--- config.mk ---
export PLATFORM = ihp-sg13g2
export DESIGN_NAME = micro_simd_wb_stage
export DESIGN_NICKNAME = d
export VERILOG_FILES = /design/src/rtl/micro_simd_wb_stage.sv
export SDC_FILE = /design/constraint.sdc
export NUM_CORES = 1
export LEC_CHECK = 0
export BUFFER_PORTS_ARGS = -buffer_cell sg13g2_buf_2
export CAP_MARGIN = 15
export CELL_PAD_IN_SITES_DETAIL_PLACEMENT = 1
export CELL_PAD_IN_SITES_GLOBAL_PLACEMENT = 1
export CORE_ASPECT_RATIO = 1.75
export CORE_MARGIN = 20
export CORE_UTILIZATION = 45
export CTS_CLUSTER_SIZE = 6
export DETAILED_ROUTE_END_ITERATION = 7
export HOLD_SLACK_MARGIN = 0.12
export PLACE_DENSITY_LB_ADDON = 0.08
export SYNTH_ARGS = -nofsm -noshare
export SYNTH_HDL_FRONTEND = slang
export SYNTH_SLANG_ARGS = --single-unit
--- constraint.sdc ---
create_clock -name i_CLK -period 2.18 [get_ports i_CLK]
set_input_delay 0.436 -clock i_CLK [delete_from_list [all_inputs] [get_ports i_CLK]]
set_output_delay 0.436 -clock i_CLK [all_outputs]
set_load 0.02 [all_outputs]
--- src/rtl/micro_simd_wb_stage.sv ---
// Writeback/commit stage behind the 8-lane x 4-bit micro-SIMD ALU: a small result FIFO
// feeding the low register-file write port, plus sticky per-lane GE and saturation Q.
module micro_simd_wb_stage #(
  parameter int DEPTH = 2,
  parameter int RD_W  = 3
) (
  input  logic            i_CLK,
  input  logic            i_RST,
  input  logic            i_VALID,
  output logic            o_READY,
  input  logic [31:0]     i_RES,
  input  logic [31:0]     i_FLAGS,
  input  logic [RD_W-1:0] i_RD,
  input  logic            i_FLAG_UPD,
  input  logic            i_FLUSH,
  input  logic            i_Q_CLR,
  output logic            o_WB_VALID,
  input  logic            i_WB_READY,
  output logic [31:0]     o_WB_DATA,
  output logic [RD_W-1:0] o_WB_RD,
  output logic [7:0]      o_GE,
  output logic            o_Q,
  output logic [7:0]      o_LANE_Z
);

  localparam int PW = $clog2(DEPTH);
  localparam int CW = $clog2(DEPTH + 1);
  localparam logic [CW-1:0] FULL_CNT = CW'(DEPTH);

  logic [31:0]     res_mem   [DEPTH];
  logic [31:0]     flags_mem [DEPTH];
  logic [RD_W-1:0] rd_mem    [DEPTH];
  logic [DEPTH-1:0] upd_mem;

  logic [PW-1:0] wr_ptr;
  logic [PW-1:0] rd_ptr;
  logic [CW-1:0] count;
  logic [7:0]    ge;
  logic          q;

  logic          push;
  logic          pop;
  logic          head_upd;
  logic [31:0]   head_flags;
  logic [7:0]    ge_commit;
  logic          v_any;

  assign o_READY    = (count != FULL_CNT);
  assign o_WB_VALID = (count != '0);
  assign push       = i_VALID & o_READY;
  assign pop        = o_WB_VALID & i_WB_READY;

  // Head outputs are forced to zero while empty so stale storage never leaks out.
  assign o_WB_DATA  = o_WB_VALID ? res_mem[rd_ptr]   : '0;
  assign o_WB_RD    = o_WB_VALID ? rd_mem[rd_ptr]    : '0;
  assign head_flags = o_WB_VALID ? flags_mem[rd_ptr] : '0;
  assign head_upd   = o_WB_VALID & upd_mem[rd_ptr];
  assign o_GE       = ge;
  assign o_Q        = q;

  always_comb begin
    ge_commit = '0;
    o_LANE_Z  = '0;
    v_any     = 1'b0;
    for (int k = 0; k < 8; k++) begin
      ge_commit[k] = head_flags[4*k+1];
      o_LANE_Z[k]  = head_flags[4*k+2];
      v_any        = v_any | head_flags[4*k];
    end
  end

  always_ff @(posedge i_CLK) begin
    if (push && !i_FLUSH && !i_RST) begin
      res_mem[wr_ptr]   <= i_RES;
      flags_mem[wr_ptr] <= i_FLAGS;
      rd_mem[wr_ptr]    <= i_RD;
      upd_mem[wr_ptr]   <= i_FLAG_UPD;
    end
  end

  // A flush still lets the presented head commit; only the buffered remainder is lost.
  always_ff @(posedge i_CLK) begin
    if (i_RST) begin
      wr_ptr <= '0;
      rd_ptr <= '0;
      count  <= '0;
      ge     <= '0;
      q      <= 1'b0;
    end else begin
      if (i_FLUSH) begin
        wr_ptr <= '0;
        rd_ptr <= '0;
        count  <= '0;
      end else begin
        if (push) wr_ptr <= wr_ptr + 1'b1;
        if (pop)  rd_ptr <= rd_ptr + 1'b1;
        case ({push, pop})
          2'b10:   count <= count + 1'b1;
          2'b01:   count <= count - 1'b1;
          default: count <= count;
        endcase
      end
      if (pop && head_upd) ge <= ge_commit;
      q <= (q & ~i_Q_CLR) | (pop & head_upd & v_any);
    end
  end

endmodule

==> out/qor.csv, run 1 <==
stage,metric,value,unit
min_path,Hold/Removal Path Class,primary input to flip-flop,
cells_and_area,final instance area,0.01455,mm2
floorplan,die area,0.04028,mm2
cells_and_area,multi-input logic area,0.003990,mm2
synth,synth unique cells,25,
power,switch share,16.70,%
cells_and_area,Layout Cells excl Fill,805,
timing,Final Setup Violations,0,
critical_path,slowest stage cell on the critical path,dfrbpq_1,
clock_tree,Clock Latency Late Sink,0.37,ns
power,Gate power share,7.9,%
timing,hold slack,0.2178,ns
power,Clk pwr share,39.2,%
global_route,first-pass GRT wire length,33290,um
cells_and_area,Sequential Area,0.006565,mm2
synth,synth top area cells,"dfrbpq_1 57%, mux2_1 22%, buf_16 4.8%, a21oi_1 3.8%, nand2b_1 3.6%",
critical_path,Setup CP Type,flip-flop to output port,
timing,RSZ-0062 raised after global routing,no,
timing,setup ws final,0.2320,ns
synth,dominant cell by count in the synthesized netlist,mux2_1,
timing,final worst-path cycle share,89.36,%
timing,setup TNS,0,ns
outcome,failing checks,fanout limit,
global_route,GR Overflow Total,0,
cells_and_area,filler cell count,1522,
synth,XOR/XNOR Fraction of Synth Area,0.2537,%
place,port bufs,119,
critical_path,CP Max Fanout,8,
power,Leak,687.0,nW
timing,minimum clock period,1.948,ns
floorplan,DIE HEIGHT,250.9,um
clock_tree,CTS root buf,buf_8,
synth,Synth Flop Type,dfrbpq_1,
global_route,gr usage total,7.405,%
synth,mux contribution to synthesized area,21.73,%
floorplan,die width,160.5,um
power,Power Total,7.813,mW
drt,total wire length,21620,um
critical_path,crit path launch type,flip-flop,
critical_path,Most common cell on crit path,buf_1,
timing,Worst Skew,0.008371,ns
place,RePlAce Congestion,0.5356,
critical_path,"Critical Path, Cell by Cell",buf_1 -> buf_1 -> buf_1 -> nand2_1 -> a21oi_1 -> buf_2,
synth,Ys Warns,1,
floorplan,Initial Util,45.86,%
clock_tree,Clock Sinks,134,
drt,total vias in the final route,4125,
critical_path,CP max stage delay,0.33,ns
place,Post-Place Cell Area,0.01301,mm2
drt,wl on Metal2,12350,um
floorplan,Tap Cells,0,
clock_tree,worst-case clock buffer depth,3,
timing,Slew Limit Headroom,80.90,%
synth,commonest cells in the netlist,"137 x mux2_1, 134 x dfrbpq_1, 48 x a21oi_1",
drt,routed length on Metal4,26,um
cells_and_area,Antenna diodes,0,
floorplan,number of core rows,55,
global_route,initial antenna violation count,0,
place,Place WS,0.5290,ns
clock_tree,CTS tree,done,
power,total internal power,6.507,mW
critical_path,crit-path leading delay family,buffers and inverters,
critical_path,CP required,1.74,ns
cells_and_area,# nets final,875,
timing,Slew Limit Fails,0,
timing,Max Freq,513.3,MHz
power,Max VDD drop,0.006725,V
power,switching pwr,1.305,mW
clock_tree,CTS resizes,0,
synth,Yosys reg bits,134,
cells_and_area,layout cell share with drive strength beyond 1,22.11,%
synth,"Avg Cell Area, Syn",23.30,um2
outcome,status,"finished, violations left",
place,Final HPWL DP,17030,um
drt,vias per inst,5.124,
cells_and_area,Layout Utilization,58.32,%
clock_tree,Worst-path clk slew,0.02,ns
synth,post-synthesis simple-gate area fraction,8.896,%
power,PD cells,537.0,mW/mm2
synth,leading area contributor after synthesis,dfrbpq_1,
clock_tree,CTS buffer count,49,
drt,WL Metal3,9244,um
place,Inst Count DP,750,
drt,DRT iter0 DRCs,136,
clock_tree,Post CTS Setup Buffer Count,0,
critical_path,CP arrival,1.51,ns
synth,sequential fraction of the synthesis area,57.37,%
power,sequential share of power,52.9,%
critical_path,CP endpoint kind,output port,
global_route,pin count of the biggest net entering global routing,17,
drt,post-route ant nets,0,
synth,post-synthesis compound-gate area fraction,3.996,%
synth,top-area cell type share of the netlist area,57.37,%
floorplan,I/O pin total,128,
synth,Gate Count Post-Synth,491,
synth,combinational family with the most area after synthesis,multiplexers,
timing,Worst-Margin Slew,0.4790,ns
drt,First-pass DRT Iterations,3,
timing,Final Hold Violating Endpoints,0,
run,Max Cap Violations,0,
floorplan,Core Area,0.02495,mm2
cells_and_area,P&R area growth vs syn,27.16,%
global_route,vias in the first global route,4804,
drt,number of remaining DRC errors,0,
clock_tree,CTS H-tree depth,5,
drt,routed len/inst,26.86,um
critical_path,Critical path buffers and inverters,4,
clock_tree,hold buffers post-CTS,0,
synth,Post-Synthesis Cell Area,0.01144,mm2
timing,pins over their fanout limit,1,
[layer usage]
metal / vias up / part of all wire, % / global-route usage (%)
Metal2: 1839 / 57 / 19.38
Metal4: 0 / 0.12 / 0
Metal5: - / 0 / 0
Metal3: 6 / 43 / 11.26
Metal1: 2280 / - / -
[cells by family (layout without fill, tap and decap cells)]
kind of cell	Yosys count	count (layout)
mux	137	137
flops	134	134
simple gates	121	121
compound gates	50	50
buf+inv	46	227
xor+xnor	2	2
other cells	1	134
[worst paths after layout]
path                            startpoint        endpoint  slack [ns]  cells after the start
worst max-delay path             flip-flop   o_WB_DATA[24]        0.23                      6
worst min-delay path                 i_RST         o_GE[0]        0.22                      2
worst max register to register    count[0]  res_mem[0][19]        0.81                      5
worst min register to register         o_Q             o_Q        0.31                      2
[power groups by stage]
| stage | Clock, mW | Sequential [mW] | Combinational (mW) |
|---|---|---|---|
| floorplan | 0 | 4.09 | 0.476 |
| global placement | 0 | 4.13 | 0.591 |
| detailed placement | 0 | 4.16 | 0.615 |
| CTS | 3.11 | 4.14 | 0.623 |
| global route | 3.22 | 4.17 | 0.683 |
| finish | 3.07 | 4.13 | 0.617 |
[cell type report]
class | count | share of cell area (%)
Inverter | 3 | 0.1122
Multi-Input combinational cell | 310 | 27.42
Clock buffer | 49 | 10.34
Timing Repair Buffer | 169 | 10.10
Sequential cell | 134 | 45.12
Clock inverter | 6 | 0.2245
Tie cell | 134 | 6.684
[cell usage in the layout, fill, tap and decap left out]
cell type    n
buf_4        2
dfrbpq_1   134
tiehi      134
or2_1        1
nand2b_2     1
buf_8       33
nand4_1      3
buf_2      126
nor4_1       2
nor2b_1      8
xor2_1       1
xnor2_1      1
a21o_1       1
nand2_1     46
o21ai_1      1
nor2_1       8
mux2_1     137
nand3b_1     1
nand2b_1    46
nor3_1       2
buf_16      16
inv_1        9
nand3_1      3
buf_1       41
a21oi_1     48
[registers in the layout, indices dropped and copies added, names as in the netlist, named ones only]
signal,cells
rd_ptr,1
o_GE,8
wr_ptr,1
o_Q,1
rd_mem,6
res_mem,64
count,2
flags_mem,48
upd_mem,2
[worst reg2reg max path: cells and delay by family (launching register included)]
| family | cells | stage delay [ns] |
|---|---|---|
| AND/OR/NAND/NOR | 2 | 0.44 |
| flip-flops | 1 | 0.23 |
| buffers and inverters | 2 | 0.40 |
| multiplexers | 1 | 0.18 |
(Power assumes the default switching activity.)
==> inputs of run 2 (changes only) <==
CTS_BUF_LIST = sg13g2_buf_8   (was default)
==> run 2 against run 1 <==
Net effect: the run still ends with fanout limit unresolved; cell area shrank 2.4%; die area is the same; worst setup slack gained 0.076 ns; hold slack gained 0.062 ns; highest routed layer is now Metal5.
==> out/qor.csv, run 2 (synthesis gave the netlist of run 1 again) <==
stage,metric,value,unit,change
drt,post-route ant nets,0,,unchanged
place,RePlAce Congestion,0.5356,,unchanged
floorplan,number of core rows,55,,unchanged
timing,setup TNS,0,ns,unchanged
timing,final worst-path cycle share,85.87,%,was 89.36%
power,total internal power,5.976,mW,was 6.507 mW
min_path,HP Start,i_RST,,unchanged
power,Clk pwr share,34.0,%,was 39.2%
cells_and_area,filler cell count,1556,,"was 1,522"
timing,Worst Skew,0.005709,ns,was 0.008371 ns
power,Max VDD drop,0.005755,V,was 0.006725 V
timing,hold slack,0.2801,ns,was 0.2178 ns
power,Gate power share,8.6,%,was 7.9%
global_route,gr usage total,7.440,%,was 7.405%
clock_tree,CTS resizes,0,,unchanged
place,port bufs,119,,unchanged
cells_and_area,"commonest cells after routing, fill and taps aside","137 x mux2_1, 134 x dfrbpq_1, 134 x tiehi, 126 x buf_2, 49 x buf_8",,"was 137 x mux2_1, 134 x dfrbpq_1, 134 x tiehi, 126 x buf_2, 48 x a21oi_1"
clock_tree,Clock Latency Late Sink,0.30,ns,was 0.37 ns
timing,Final Hold Violating Endpoints,0,,unchanged
clock_tree,CTS buffer count,49,,unchanged
floorplan,I/O pin total,128,,unchanged
clock_tree,CTS H-tree depth,5,,unchanged
floorplan,Tap Cells,0,,unchanged
cells_and_area,Antenna diodes,0,,unchanged
timing,Final Setup Violations,0,,unchanged
global_route,Metal4 Usage GRT,0,%,unchanged
cells_and_area,P&R area growth vs syn,24.12,%,was 27.16%
critical_path,crit path launch type,flip-flop,,unchanged
global_route,Metal2 usage,19.57,%,was 19.38%
global_route,GR Overflow Total,0,,unchanged
timing,Worst-Margin Slew,0.4724,ns,was 0.4790 ns
power,PD cells,506.3,mW/mm2,was 537.0 mW/mm2
cells_and_area,Top reg by flops,res_mem,,unchanged
timing,Max Freq,534.2,MHz,was 513.3 MHz
floorplan,DIE HEIGHT,250.9,um,unchanged
drt,vias per inst,5.166,,was 5.124
clock_tree,Clock Sinks,134,,unchanged
timing,Slew Limit Fails,0,,unchanged
cells_and_area,Layout Cells excl Fill,805,,unchanged
timing,minimum clock period,1.872,ns,was 1.948 ns
drt,total wire length,21750,um,"was 21,620 um"
critical_path,Worst R2R Start,count[0],,unchanged
global_route,Metal3 Use GR,11.23,%,was 11.26%
min_path,Hold/Removal Path Class,primary input to flip-flop,,unchanged
drt,routed length on Metal4,80,um,was 26 um
power,sequential share of power,57.4,%,was 52.9%
timing,RSZ-0062 raised after global routing,no,,unchanged
place,Post-Place Cell Area,0.01301,mm2,unchanged
drt,First-pass DRT Iterations,4,,was 3
global_route,first-pass GRT wire length,33450,um,"was 33,290 um"
place,Inst Count DP,750,,unchanged
place,Final HPWL DP,17030,um,unchanged
global_route,vias in the first global route,4802,,"was 4,804"
min_path,hold path cells,2,,unchanged
critical_path,CP arrival,1.44,ns,was 1.51 ns
global_route,grt peak-use layer,Metal2,,unchanged
cells_and_area,# nets final,875,,unchanged
clock_tree,worst-case clock buffer depth,3,,unchanged
clock_tree,hold buffers post-CTS,0,,unchanged
global_route,pin count of the biggest net entering global routing,17,,unchanged
cells_and_area,Largest register FFs,64,,unchanged
outcome,failing checks,fanout limit,,unchanged
global_route,initial antenna violation count,0,,unchanged
critical_path,R2R cell count,5,,unchanged
critical_path,Setup CP Type,flip-flop to output port,,unchanged
clock_tree,Post CTS Setup Buffer Count,0,,unchanged
drt,DRT iter0 DRCs,130,,was 136
power,switching pwr,1.213,mW,was 1.305 mW
cells_and_area,"most common cell after layout, fill and taps aside",mux2_1,,unchanged
power,Leak,698.5,nW,was 687.0 nW
timing,pins over their fanout limit,1,,unchanged
floorplan,die area,0.04028,mm2,unchanged
floorplan,Initial Util,45.86,%,unchanged
drt,number of remaining DRC errors,0,,unchanged
run,Max Cap Violations,0,,unchanged
drt,WL Metal3,9253,um,was 9244 um
clock_tree,CTS tree,done,,unchanged
critical_path,CP required,1.74,ns,about the same
drt,wl on Metal2,12410,um,"was 12,350 um"
drt,routed len/inst,27.01,um,was 26.86 um
critical_path,CP endpoint kind,output port,,unchanged
floorplan,Core Area,0.02495,mm2,unchanged
cells_and_area,layout cell share with drive strength beyond 1,22.11,%,unchanged
clock_tree,Worst-path clk slew,0.02,ns,about the same
drt,total vias in the final route,4159,,"was 4,125"
floorplan,die width,160.5,um,unchanged
power,switch share,16.87,%,was 16.70%
timing,Slew Limit Headroom,81.16,%,was 80.90%
outcome,status,"finished, violations left",,unchanged
clock_tree,CTS root buf,buf_8,,unchanged
critical_path,CP Max Fanout,8,,unchanged
cells_and_area,final instance area,0.01420,mm2,was 0.01455 mm2
==> run 2: worst paths after layout <==
kind | slack, ns | to
setup / recovery | 0.31 | o_WB_DATA[24]
hold / removal | 0.28 | o_GE[0]
setup reg to reg | 0.82 | res_mem[0][28]
hold reg to reg | 0.31 | o_Q
==> run 2: critical path: stages (launching register included) <==
cell and delay, ns:
dfrbpq_1 0.32, buf_1 0.19, buf_1 0.13, buf_1 0.17, nand2_1 0.09, a21oi_1 0.10, buf_2 0.13
==> run 2: per-stage QoR <==
step / total power, mW / utilization (%) / setup WS (ns)
global placement: 4.725 / 52.16 / 0.5688
finish: 7.190 / 56.92 / 0.3081
global route: 7.448 / 56.92 / 0.1353
detailed placement: 4.774 / 52.16 / 0.5290
floorplan: 4.570 / - / 0.9436
CTS: 7.241 / 56.92 / 0.2557
==> run 2: power by group through the flow <==
stage	Sequential, mW	Combinational [mW]	Clock (mW)
after floorplan	4.09	0.476	0
after global placement	4.13	0.591	0
after detailed placement	4.16	0.615	0
after CTS	4.14	0.625	2.48
after global routing	4.17	0.684	2.59
final	4.13	0.618	2.44
==> run 2: metal layers <==
| layer | vias up | part of all wire, % |
|---|---|---|
| Metal2 | 1868 | 57 |
| Metal4 | 2 | 0.37 |
| Metal3 | 9 | 43 |
| Metal1 | 2280 | - |
| Metal5 | - | 0.0092 |
==> run 2: layout make-up <==
class                           instances  area [um2]  area share [%]
Multi-Input combinational cell        310        3990           28.10
Tie cell                              134       972.5           6.848
Clock buffer                           49        1156           8.138
Clock inverter                          6       32.66          0.2300
Sequential cell                       134        6565           46.22
Timing Repair Buffer                  169        1470           10.35
Inverter                                3       16.33          0.1150
==> inputs of run 3 (changes only) <==
CORE_UTILIZATION = 29   (was 45)
==> run 3 against run 2 <==
Net effect: the flow still finishes with violations (fanout limit); combinational power grew 0.6%; register-to-register slack lost 0.15 ns; die area grew 43%; fmax grew 1.5%; non-clock buffer count shrank 2; cell count shrank 0.25%; largest cell class unchanged.
==> out/qor.csv, run 3 (synthesis gave the netlist of run 1 again) <==
stage,metric,value,unit,change
critical_path,crit-path leading delay family,buffers and inverters,,unchanged
power,Power Total,7.213,mW,was 7.190 mW
floorplan,Initial Util,29.72,%,was 45.86%
critical_path,crit path launch type,flip-flop,,unchanged
clock_tree,CTS buffer count,49,,unchanged
cells_and_area,"most common cell after layout, fill and taps aside",mux2_1,,unchanged
clock_tree,hold buffers post-CTS,0,,unchanged
timing,pins over their fanout limit,1,,unchanged
critical_path,R2R cell count,5,,unchanged
floorplan,I/O pin total,128,,unchanged
critical_path,CP arrival,1.41,ns,was 1.44 ns
cells_and_area,layout cell share with drive strength beyond 1,22.42,%,was 22.11%
drt,total vias in the final route,4053,,"was 4,159"
timing,setup TNS,0,ns,unchanged
global_route,gr usage total,5.612,%,was 7.440%
cells_and_area,"commonest cells after routing, fill and taps aside","137 x mux2_1, 134 x dfrbpq_1, 134 x tiehi, 127 x buf_2, 50 x buf_8",,"was 137 x mux2_1, 134 x dfrbpq_1, 134 x tiehi, 126 x buf_2, 49 x buf_8"
cells_and_area,Largest register FFs,64,,unchanged
timing,RSZ-0062 raised after global routing,no,,unchanged
critical_path,Most common cell on crit path,buf_1,,unchanged
power,Leak,1548,nW,was 698.5 nW
floorplan,DIE HEIGHT,302.8,um,was 250.9 um
drt,post-route ant nets,0,,unchanged
global_route,vias in the first global route,4825,,"was 4,802"
cells_and_area,filler cell count,2623,,"was 1,556"
timing,Slew Limit Headroom,82.69,%,was 81.16%
clock_tree,Clock Sinks,134,,unchanged
clock_tree,worst-case clock buffer depth,3,,unchanged
timing,final worst-path cycle share,84.56,%,was 85.87%
floorplan,Tap Cells,0,,unchanged
critical_path,CP endpoint kind,output port,,unchanged
min_path,HP Start,i_RST,,unchanged
cells_and_area,Top reg by flops,res_mem,,unchanged
drt,vias per inst,5.047,,was 5.166
outcome,failing checks,fanout limit,,unchanged
place,Inst Count DP,748,,was 750
critical_path,Worst R2R Start,count[0],,unchanged
critical_path,capture point of the worst reg-to-reg path,res_mem[0][3],,was res_mem[0][28]
global_route,pin count of the biggest net entering global routing,17,,unchanged
clock_tree,Clock Latency Late Sink,0.31,ns,was 0.30 ns
drt,Max Used Layer,Metal4,,was Metal5
drt,routed len/inst,28.95,um,was 27.01 um
critical_path,CP max stage delay,0.31,ns,was 0.32 ns
clock_tree,Worst-path clk slew,0.02,ns,about the same
global_route,GR Overflow Total,0,,unchanged
clock_tree,CTS H-tree depth,5,,unchanged
floorplan,Core Area,0.03849,mm2,was 0.02495 mm2
critical_path,CP Max Fanout,8,,unchanged
place,RePlAce Congestion,0.5241,,was 0.5356
timing,Worst-Margin Slew,0.4339,ns,was 0.4724 ns
clock_tree,CTS root buf,buf_8,,unchanged
global_route,initial antenna violation count,0,,unchanged
critical_path,Setup CP Type,flip-flop to output port,,unchanged
cells_and_area,Layout Utilization,36.89,%,was 56.92%
critical_path,"Critical Path, Cell by Cell",buf_1 -> buf_1 -> buf_1 -> nand2_1 -> a21oi_1 -> buf_2,,unchanged
clock_tree,Post CTS Setup Buffer Count,0,,unchanged
drt,DRT iter0 DRCs,144,,was 130
run,Max Cap Violations,0,,unchanged
cells_and_area,Antenna diodes,0,,unchanged
drt,number of remaining DRC errors,0,,unchanged
place,port bufs,119,,unchanged
critical_path,CP required,1.74,ns,about the same
outcome,status,"finished, violations left",,unchanged
min_path,Hold/Removal Path Class,primary input to flip-flop,,unchanged
timing,Worst Skew,0.003617,ns,was 0.005709 ns
place,Final HPWL DP,18150,um,"was 17,030 um"
clock_tree,CTS tree,done,,unchanged
timing,Final Setup Violations,0,,unchanged
critical_path,FF-to-FF setup slack,0.67,ns,was 0.82 ns
cells_and_area,# nets final,873,,was 875
floorplan,die width,190.2,um,was 160.5 um
cells_and_area,P&R area growth vs syn,24.12,%,unchanged
floorplan,number of core rows,68,,was 55
timing,minimum clock period,1.843,ns,was 1.872 ns
drt,total wire length,23250,um,"was 21,750 um"
min_path,hold path cells,2,,unchanged
cells_and_area,Layout Cells excl Fill,803,,was 805
critical_path,slowest stage cell on the critical path,dfrbpq_1,,unchanged
min_path,Hold EP,o_GE[0],,unchanged
critical_path,Critical path buffers and inverters,4,,unchanged
timing,Max Freq,542.5,MHz,was 534.2 MHz
power,Max VDD drop,0.007885,V,was 0.005755 V
drt,routed length on Metal4,51,um,was 80 um
global_route,first-pass GRT wire length,35520,um,"was 33,450 um"
floorplan,die area,0.05757,mm2,was 0.04028 mm2
drt,First-pass DRT Iterations,4,,unchanged
drt,wl on Metal2,13200,um,"was 12,410 um"
timing,Final Hold Violating Endpoints,0,,unchanged
drt,WL Metal3,9997,um,was 9253 um
power,PD cells,507.9,mW/mm2,was 506.3 mW/mm2
timing,Slew Limit Fails,0,,unchanged
-- run 3: cell types whose count changed in the layout (fill, tap and decap cells not counted), sizes merged --
| cell | previous run | this run |
|---|---|---|
| buf | 218 | 216 |
-- run 3: stage by stage --
stage,hold WS (ns),area [um2],worst slack (ns)
3_3_place_gp,0.2954,13000,0.3639
2_1_floorplan,0.2988,12410,0.9436
3_5_place_dp,0.3023,13010,0.3270
5_1_grt,0.2384,14200,0.1024
4_1_cts,0.2484,14200,0.04615
6_report,0.2728,14200,0.3366
-- run 3: worst max path at each step --
stage / end / slack (ns) / depth (start not counted)
floorplan: o_LANE_Z[0] / 0.94 / 7
global placement: res_mem[0][5] / 0.36 / 6
detailed placement: res_mem[0][3] / 0.33 / 6
CTS: o_LANE_Z[3] / 0.05 / 6
global route: o_WB_DATA[15] / 0.10 / 6
finish: o_WB_DATA[15] / 0.34 / 6
-- run 3: power by group --
group / switching [mW] / total, mW / internal [mW]
Combinational: 0.254 / 0.622 / 0.369
Sequential: 0.163 / 4.12 / 3.96
Clock: 0.817 / 2.47 / 1.65
Total: 1.23 / 7.21 / 5.98
-- run 3: routing by layer --
| layer | vias to the layer above | track usage [%] |
|---|---|---|
| Metal3 | 14 | 8.669 |
| Metal1 | 2274 | - |
| Metal4 | 0 | 0 |
| Metal5 | - | 0 |
| Metal2 | 1765 | 14.37 |
-- run 3: area by class of cell --
type / instances / area, um2 / area share (%)
flip-flops and latches: 134 / 6565 / 46.22
inverters: 3 / 16.33 / 0.1150
clock buffers: 49 / 1156 / 8.138
multi-input cells: 310 / 3993 / 28.12
clock inverters: 6 / 32.66 / 0.2300
repair buffers: 167 / 1466 / 10.32
tie cells: 134 / 972.5 / 6.848
-- run 3: repair_timing --
item,4_1_cts,5_1_grt
resized for setup,0,1
endpoints found under the setup margin,0,4
endpoints found under the hold margin,0,0
-- run 3: worst reg2reg max path, stage delays in order, from the launching register on --
cell	delay, ns
dfrbpq_1	0.24
nand2b_2	0.15
nand4_1	0.39
buf_2	0.24
buf_1	0.20
mux2_1	0.18
